$ cat src/rtl/dcache_wb.sv
// dcache_wb - direct-mapped, write-back, write-allocate data cache.
//
// Sits between the MEM stage and a slower word-beat backing memory.
// Hits complete combinationally in IDLE; misses write back a dirty victim
// (WRITEBACK), then fetch the new line (REFILL), holding the pipeline via
// cpu_stall. FLUSH scans all lines and writes back every dirty one.
//
// Ports
//   clk, rst                 clock (rising edge), async active-low reset
//   cpu_req/we/addr/wdata/wstrb   CPU access, held until cpu_ready
//   cpu_rdata, cpu_ready     load data / access-complete (same cycle on hit)
//   cpu_stall                pipeline hold
//   flush_req, flush_done    write back all dirty lines / 1-cycle done pulse
//   mem_req/we/addr/wdata    beat request to backing memory, held until ack
//   mem_rdata, mem_ack       beat response
module dcache_wb #(
    parameter int ADDR_W     = 32,
    parameter int DATA_W     = 32,
    parameter int LINE_WORDS = 4,
    parameter int NUM_LINES  = 16
) (
    input  logic                clk,
    input  logic                rst,
    input  logic                cpu_req,
    input  logic                cpu_we,
    input  logic [ADDR_W-1:0]   cpu_addr,
    input  logic [DATA_W-1:0]   cpu_wdata,
    input  logic [DATA_W/8-1:0] cpu_wstrb,
    output logic [DATA_W-1:0]   cpu_rdata,
    output logic                cpu_ready,
    output logic                cpu_stall,
    input  logic                flush_req,
    output logic                flush_done,
    output logic                mem_req,
    output logic                mem_we,
    output logic [ADDR_W-1:0]   mem_addr,
    output logic [DATA_W-1:0]   mem_wdata,
    input  logic [DATA_W-1:0]   mem_rdata,
    input  logic                mem_ack
);
    localparam int NB = DATA_W / 8;
    localparam int BB = $clog2(NB);
    localparam int WB = $clog2(LINE_WORDS);
    localparam int IB = $clog2(NUM_LINES);
    localparam int TB = ADDR_W - IB - WB - BB;

    typedef logic [TB-1:0] tag_t;
    typedef logic [IB-1:0] idx_t;
    typedef logic [WB-1:0] wrd_t;

    typedef struct packed {
        tag_t          tag;
        idx_t          idx;
        wrd_t          wrd;
        logic [BB-1:0] bsel;
    } addr_t;

    typedef enum logic [1:0] {IDLE, WRITEBACK, REFILL, FLUSH} state_t;

    state_t state_q, state_d;

    // Line storage; data and tags are deliberately left unreset.
    logic [DATA_W-1:0]    data_q [NUM_LINES][LINE_WORDS];
    tag_t                 tag_q  [NUM_LINES];
    logic [NUM_LINES-1:0] valid_q, dirty_q;

    idx_t line_q;        // line currently being written back / refilled
    tag_t wb_tag_q;      // victim tag for write beats
    tag_t rf_tag_q;      // requested tag for read beats
    wrd_t beat_q;
    idx_t fidx_q;        // flush scan position
    logic flushing_q;    // WRITEBACK was entered from FLUSH
    logic flush_pend_q;
    logic mem_req_q;

    addr_t req;
    logic  unused_bsel;
    assign req         = addr_t'(cpu_addr);
    assign unused_bsel = ^req.bsel;

    logic hit, miss_go, xfer, beat_done, last_beat;
    logic flush_busy, flush_go, f_dirty, f_last;

    assign hit        = valid_q[req.idx] && (tag_q[req.idx] == req.tag);
    assign cpu_ready  = (state_q == IDLE) && cpu_req && hit;
    assign miss_go    = (state_q == IDLE) && cpu_req && !hit;
    assign xfer       = (state_q == WRITEBACK) || (state_q == REFILL);
    assign beat_done  = mem_req_q && mem_ack;
    assign last_beat  = (beat_q == wrd_t'(LINE_WORDS - 1));
    assign flush_busy = (state_q == FLUSH) || flushing_q;
    // A pending flush waits for an IDLE cycle with no CPU access.
    assign flush_go   = (state_q == IDLE) && !cpu_req && (flush_req || flush_pend_q);
    assign f_dirty    = valid_q[fidx_q] && dirty_q[fidx_q];
    assign f_last     = (fidx_q == idx_t'(NUM_LINES - 1));

    always_comb begin
        state_d = state_q;
        case (state_q)
            IDLE: begin
                if (miss_go)
                    state_d = (valid_q[req.idx] && dirty_q[req.idx]) ? WRITEBACK : REFILL;
                else if (flush_go)
                    state_d = FLUSH;
            end
            WRITEBACK: if (beat_done && last_beat) state_d = flushing_q ? FLUSH : REFILL;
            REFILL:    if (beat_done && last_beat) state_d = IDLE;
            FLUSH: begin
                if (f_dirty)     state_d = WRITEBACK;
                else if (f_last) state_d = IDLE;
            end
            default: state_d = IDLE;
        endcase
    end

    always_ff @(posedge clk or negedge rst) begin
        if (!rst) begin
            state_q      <= IDLE;
            mem_req_q    <= 1'b0;
            beat_q       <= '0;
            line_q       <= '0;
            wb_tag_q     <= '0;
            rf_tag_q     <= '0;
            fidx_q       <= '0;
            flushing_q   <= 1'b0;
            flush_pend_q <= 1'b0;
            valid_q      <= '0;
            dirty_q      <= '0;
        end else begin
            state_q <= state_d;
            // Request drops for one cycle after every ack, and rises one
            // cycle after entering a transfer state.
            if (beat_done) begin
                mem_req_q <= 1'b0;
                beat_q    <= beat_q + 1'b1;
            end else if (xfer) begin
                mem_req_q <= 1'b1;
            end
            if (miss_go) begin
                line_q   <= req.idx;
                wb_tag_q <= tag_q[req.idx];
                rf_tag_q <= req.tag;
            end
            if (flush_go) begin
                fidx_q       <= '0;
                flush_pend_q <= 1'b0;
            end else if (flush_req && !flush_busy) begin
                flush_pend_q <= 1'b1;
            end
            if (state_q == FLUSH) begin
                if (f_dirty) begin
                    line_q     <= fidx_q;
                    wb_tag_q   <= tag_q[fidx_q];
                    flushing_q <= 1'b1;
                end else if (!f_last) begin
                    fidx_q <= fidx_q + 1'b1;
                end
            end
            // Cleared line is rescanned once more as clean, then the scan moves on.
            if (state_q == WRITEBACK && beat_done && last_beat && flushing_q) begin
                flushing_q      <= 1'b0;
                dirty_q[line_q] <= 1'b0;
            end
            if (state_q == REFILL && beat_done && last_beat) begin
                valid_q[line_q] <= 1'b1;
                dirty_q[line_q] <= 1'b0;
            end
            if (cpu_ready && cpu_we)
                dirty_q[req.idx] <= 1'b1;
        end
    end

    always_ff @(posedge clk) begin
        if (cpu_ready && cpu_we) begin
            for (int b = 0; b < NB; b++)
                if (cpu_wstrb[b])
                    data_q[req.idx][req.wrd][8*b +: 8] <= cpu_wdata[8*b +: 8];
        end
        if (state_q == REFILL && beat_done) begin
            data_q[line_q][beat_q] <= mem_rdata;
            if (last_beat)
                tag_q[line_q] <= rf_tag_q;
        end
    end

    // Beat address/data are gated by mem_req so everything idles at 0.
    assign mem_req    = mem_req_q;
    assign mem_we     = mem_req_q && (state_q == WRITEBACK);
    assign mem_addr   = mem_req_q ? {(state_q == WRITEBACK) ? wb_tag_q : rf_tag_q,
                                     line_q, beat_q, {BB{1'b0}}} : '0;
    assign mem_wdata  = mem_we ? data_q[line_q][beat_q] : '0;
    assign cpu_rdata  = cpu_ready ? data_q[req.idx][req.wrd] : '0;
    assign cpu_stall  = (cpu_req && !cpu_ready) || flush_busy;
    assign flush_done = (state_q == FLUSH) && !f_dirty && f_last;
endmodule

$ cat config.mk
export PLATFORM = asap7
export DESIGN_NAME = dcache_wb
export DESIGN_NICKNAME = d
export VERILOG_FILES = /design/src/rtl/dcache_wb.sv
export SDC_FILE = /design/constraint.sdc
export NUM_CORES = 2
export LEC_CHECK = 0
export ABC_AREA = 1
export ABC_CLOCK_PERIOD_IN_PS = 791
export BUFFER_PORTS_ARGS = -buffer_cell BUFx4_ASAP7_75t_R
export CAP_MARGIN = 25
export CORE_MARGIN = 1
export CORE_UTILIZATION = 35
export CORNER = WC
export DETAILED_ROUTE_END_ITERATION = 6
export PLACE_DENSITY = 0.55
export SLEW_MARGIN = 40
export SYNTH_ARGS = -nofsm -noshare
export SYNTH_HDL_FRONTEND = slang
export SYNTH_SLANG_ARGS = --single-unit
$ cat constraint.sdc
# times in ps, capacitances in fF
create_clock -name clk -period 791 [get_ports clk]
set_input_delay 158.2 -clock clk [delete_from_list [all_inputs] [get_ports clk]]
set_output_delay 158.2 -clock clk [all_outputs]
set_load 2 [all_outputs]
Word level (Yosys, flattened, before mapping)
Memories as Yosys holds them, arrays and structs flattened.
Index checks and enable logic that the tools add are counted.
- memory bits (writable): 2432
- bits of input ports: 106
- logic and storage cells: 932
- output and inout port bits: 101
- register bits after elaboration: 95
- memories: 2
- memory list (name ; words ; width ; read ports ; clocked after Yosys merged registers in ; wr ports ; RTL line ; source):
    data_q ; 16 ; 128 ; 2 ; 0 ; 1 ; 63 ; logic [DATA_W-1:0] data_q [NUM_LINES][LINE_WORDS];
    tag_q ; 16 ; 24 ; 2 ; 0 ; 1 ; 64 ; tag_t tag_q [NUM_LINES];
- add/subtract/negate cells: 2
- reduce and logical (&&, ||, !) cells: 42
- muxes and demuxes: 465
- magnitude comparators: 9
- bitwise logic cells: 391
- equality and inequality tests: 10
- operator list (kind ; number):
    two-way mux 128 bit ; 7
    two-way mux 1 bit ; 410
    OR 1 bit ; 384
    demux 32 bit (select 2 bit) ; 5
    two-way mux 32 bit ; 9
    binary-select mux 32 bit (select 2 bit) ; 2
    OR reduction 128 bit ; 1
    two-way mux 24 bit ; 5
    two-way mux 16 bit ; 4
    bitwise AND 16 bit ; 2
    two-way mux 4 bit ; 8
    OR 16 bit ; 2
    logical AND 1 bit ; 25
    == test 24 bit ; 1
    binary-select mux 1 bit (select 4 bit) ; 4
    NOT 16 bit ; 1
    < comparator 4 x 5 -> 1 bit (second input constant) ; 3
    two-way mux 2 bit ; 7
    demux 1 bit (select 4 bit) ; 2
    >= comparator 4 x 1 -> 1 bit (second input constant) ; 2
    two-way mux 8 bit ; 1
    case mux 2 bit (4 select lines) ; 1
    nonzero test 2 bit ; 4
    == test 2 bit (second input constant) ; 3
    14 further kinds ; 26

Longest topological paths before layout
- word-level depth: 11
- mapped depth: 22
- gate-level depth less buffers: 18

Worst setup path after synthesis
OpenSTA, ideal clock, no wires.
- path type: input-to-output
- start: in cpu_addr[4]
- end: out cpu_rdata[12]
- setup slack: -97.3 ps
- required time: 632.8 ps
- stages on the path: 17
- arrival: 730.1 ps
- buffers on the path: 4
- cells stage by stage: BUFx6f > INVx5 > BUFx12f > BUFx12f > NOR2x1 > OAI21x1 > AOI21x1 > NOR2x1 > NAND2x1 > XNOR2x2 > NAND2x1 > NOR2x1 > NAND3x2 > NOR3x2 > INVx1 > BUFx2 > AOI21x1
- word-level cells in the longest chain between the ends: 5
- elaborated cells on any way between the ends: 11
- those cells by class: 1 x eq/ne; 6 x mux; 2 x reduce/logical; 2 x memory
- ends and longest elaborated chain (item ; RTL line ; source):
    start: declaration ; 26 ; input logic [ADDR_W-1:0] cpu_addr,
    memory (16 x 24 bit) / binary-select mux 1 bit (select 4 bit) (equally long branches) ; n/a ;
    == test 24 bit / two-way mux 1 bit (equally long branches) ; 84 ; assign hit = valid_q[req.idx] && (tag_q[req.idx] == req.tag);
    logical AND 1 bit (*) ; 84 ;
    logical AND 1 bit (*) ; 85 ; assign cpu_ready = (state_q == IDLE) && cpu_req && hit;
    net cpu_ready ; 30 ; output logic cpu_ready,
    two-way mux 32 bit (*) ; 191 ; assign cpu_rdata = cpu_ready ? data_q[req.idx][req.wrd] : '0;
    end: declaration ; 29 ; output logic [DATA_W-1:0] cpu_rdata,
Mark *: on every way through the listed nets, which the timed path passes. The rest lies on a longest branch. The select of a mux whose other input is x is not followed.

Worst setup path in the final report
- start: reg line_q[0]
- end: out mem_wdata[17]
- word-level cells in the longest chain between the ends: 5
- ends and longest elaborated chain (item ; RTL line ; source):
    start: declaration ; 67 ; idx_t line_q;
    start signal: assignment ; 139 ; line_q <= req.idx;
    start signal: assignment ; 151 ; line_q <= fidx_q;
    memory (16 x 128 bit) ; n/a ;
    binary-select mux 32 bit (select 2 bit) ; 190 ; assign mem_wdata = mem_we ? data_q[line_q][beat_q] : '0;
    two-way mux 32 bit (implied by the code) (2 in a row) ; 190 ;
    two-way mux 32 bit ; 190 ;
    end: declaration ; 37 ; output logic [DATA_W-1:0] mem_wdata,
Every way passes these cells. The select of a mux whose other input is x is not followed.

==> summary.txt <==
Clock tree
  – Htree depth: 4
  – Max clock buf depth: 4
  – TritonCTS Sinks: around 2500
  – Worst skew pair latency: 191 ps
  – CTS root buffer: BUFx24
  – TritonCTS clock tree: done
  – Reg clk slew, reported paths: 26 ps
  – Total CTS buffers: 167

Synth
  – Sequential area share after synthesis: 0.271
  – Yosys reg bits: 2527
  – Post-Syn Area: approximately 2800 µm²
  – Library cells used by synthesis: 50
  – Syn. warnings: 1
  – Syn Area/Cell: about 0.15 µm²
  – Post-synthesis cell count: roughly 19000

Final layout
  – Multi-input gate area: around 1700 µm²
  – Cell area after layout: ~3000 µm²
  – Layout Nets: roughly 20000
  – FILL cells: 35900
  – Non-filler cells, final: around 22000
  – Layout cell share with drive strength beyond 1: 0.350
  – Reg area: 745 µm²
  – Ant diodes: 0
  – Most frequent cells in the layout: 2432 x DFFHQNx1, 2389 x OAI21x1, 2249 x INVx1
  – Commonest non-fill, non-tap cell in the layout: DFFHQNx1
  – Area Growth Syn to Fin: 9.95%
  – Layout Utilization: 0.385

STA
  – Setup WS post-layout: -238 ps
  – Slew Limit Headroom: 0.374
  – Slew @ Worst Pin: about 200 ps
  – Fin. max-slew vios: 0
  – Tmin final: 1029 ps
  – Final clock skew: around 22 ps
  – Fin. Hold Viols: 0
  – WHS: 46.1 ps
  – Final Cycle Share: 1.30
  – Fmax: slightly below 1 GHz
  – Final setup viols: 1853
  – RSZ-0062 raised after global routing: true

Drt
  – Wirelength per Cell: between 4 and 5 µm
  – Drt total wl: 91.1 mm
  – # DRC: 0
  – Antenna Nets Post-Route: 0
  – Initial drt markers: around 3800
  – Routed vias/inst: slightly above 9
  – Vias: roughly 200k
  – Pre-Repair DR Iteration Count: 6

Critical path
  – CP peak stage delay: between 100 and 150 ps
  – Worst Path Buf+Inv: 5
  – CP startpoint kind: flip-flop
  – Cell family with most CP delay: compound AO/OA/AOI/OAI gates
  – Crit-path slowest cell: DFFASRHQNx1
  – CP Cell Sequence: BUFx6f, NOR2x2, BUFx6f, BUFx12f, BUFx12f, AO22x2, OA21x2, OR4x1, AO21x1, AO221x2, AND2x4, BUFx6f
  – CP dominant cell by count: BUFx6f
  – Critical setup path kind: reg2out
  – Critical Path Fanout Max: 7
  – Worst EP required: about 630 ps
  – WP data arrival: around 870 ps
  – Worst Setup End Kind: primary output

Global routing
  – GRT Util Overall: 0.127
  – Global-route wire length before repair: 123 mm
  – Largest net degree at the start of global routing: 63
  – GR Overflow Total: 0
  – Vias in the first global route: roughly 160k

Flow run
  – Max capacitance violation total: 0

Placed design
  – DP Area: 2880 µm²
  – I/O Buffers: 202
  – Post-DP HPWL: ~64 mm
  – Pre-CTS WS: -261 ps
  – Placer Congestion: 0.599
  – # placed instances: between 20000 and 25000

Power
  – Peak VDD IR: approximately 2400 µV
  – Leakage power: ~38000 nW
  – Pwr/cell area: about 4400 nW/µm²

Floorplan
  – Die Width: ~91 µm
  – Die height: between 90 and 100 µm
  – Starting Density: 0.350
  – Row cnt: approximately 330
  – DIE AREA: around 8200 µm²
  – IO Pins: 207
  – Core area: approximately 7800 µm²

Outcome
  – Failing checks: negative setup slack
  – Status: complete, but fails checks

Worst hold path
  – HP Class: in2reg
layout make-up:
class | count | area share
Inverter | 2310 | 0.0342
Multi-Input combinational cell | 12000 | 0.560
Sequential cell | 2527 | 0.246
Tie cell | 97 | 0.00140
Timing Repair inverter | 4 | 0.000299
Clock buffer | 255 | 0.0294
Timing Repair Buffer | 3116 | 0.115
Clock inverter | 47 | 0.00204
Tap cell | 1151 | 0.0111
sequential cells by signal (all words and copies together), names as in the netlist:
| register | flops |
|---|---|
| flush_pend_q | 1 |
| wb_tag_q | 24 |
| flushing_q | 1 |
| beat_q | 2 |
| valid_q | 16 |
| dirty_q | 16 |
| mem_req | 1 |
| data_q | 2048 |
| state_q | 2 |
| fidx_q | 4 |
| rf_tag_q | 24 |
| tag_q | 384 |
| line_q | 4 |
timing repair:
item                                   in CTS  in global routing
hold buffers                               22                  0
cloned                                     13                 30
gates resized for setup                   324                337
setup buffers                              50                 75
pin swaps                                  48                 67
endpoints found under the hold margin      43                  0
setup endpoints to repair                 200               2116
final timing paths:
| kind | start | end | slack [ps] | cells past startpoint |
|---|---|---|---|---|
| hold reg to reg | data_q[13][74] | data_q[13][74] | 93 | 3 |
| setup / recovery | line_q[0] | mem_wdata[17] | -238 | 12 |
| hold / removal | cpu_addr[20] | rf_tag_q[12] | 46 | 3 |
| setup reg to reg | valid_q[8] | data_q[0][6] | -11 | 19 |
| min in group asynchronous | rst | rf_tag_q[12] | 66 | 4 |
| max in group asynchronous | rst | wb_tag_q[6] | 605 | 6 |
worst reg2reg max path: cells and delay by family, from the launching register on:
kind	cells	stage delay, ps
buf+inv	5	243
flops	1	91
compound gates	2	51
simple gates	12	407
metrics by stage:
stage / TNS [ps] / power (mW)
global route: -40520 / 13.7
floorplan: -22335 / 8.41
detailed placement: -430032 / 9.94
global placement: -441150 / 9.88
finish: -40316 / 13.4
CTS: -16021 / 13.2
synthesized netlist by cell type, drive strengths merged:
cell type  number  area share
TIELO           1    0.000016
OR4            75      0.0028
BUF          2031       0.078
DFFHQN       2432        0.26
NOR2          943       0.030
AND2           46      0.0015
AND5            2    0.000085
DFFASRHQN      95       0.013
AOI211         82      0.0052
OA21          744       0.028
AO32           18     0.00076
NOR3            9     0.00076
OA211          51      0.0022
AOI21         162      0.0069
AO22         1729       0.082
OAI22          19      0.0010
XNOR2           3     0.00018
NAND2        2201       0.091
XOR2            8     0.00047
AOI221          9     0.00067
TIEHI           1    0.000016
INV          2310       0.037
OR2             2    0.000064
AND4            1    0.000037
AND3           84      0.0027
OA22           81      0.0043
AO21          654       0.021
AO221         554       0.029
OR3            54      0.0017
AOI22          33      0.0017
NAND3        2085        0.20
OAI21        2389        0.10
layer usage:
layer	up-vias	wire length (µm)	GRT usage
M7	-	0	0
M6	0	1	0
M5	6	1540	0.0139
M4	916	10600	0.0363
M3	13400	44000	0.258
M2	116000	35000	0.308
M1	65700	-	-
power breakdown:
part           internal [mW]  switching (mW)  total, mW  leakage (nW)
combinational           2.14            3.73       5.90         29200
clock                   2.00            1.23       3.24          2050
sequential              3.99           0.229       4.23          6700
total                   8.13            5.19       13.4         37900
cell families (layout without fill, tap and decap cells):
logic type | count (synthesis) | after routing | share of synthesized area
AO/OA/AOI/OAI | 6525 | 6525 | 0.284
XOR/XNOR | 11 | 11 | 0.000652
buffers and inverters | 4341 | 5732 | 0.115
flip-flops | 2527 | 2527 | 0.271
other | 2 | 97 | 0.0000318
AND/OR/NAND/NOR | 5502 | 5502 | 0.329
(Power assumes the default switching activity.)
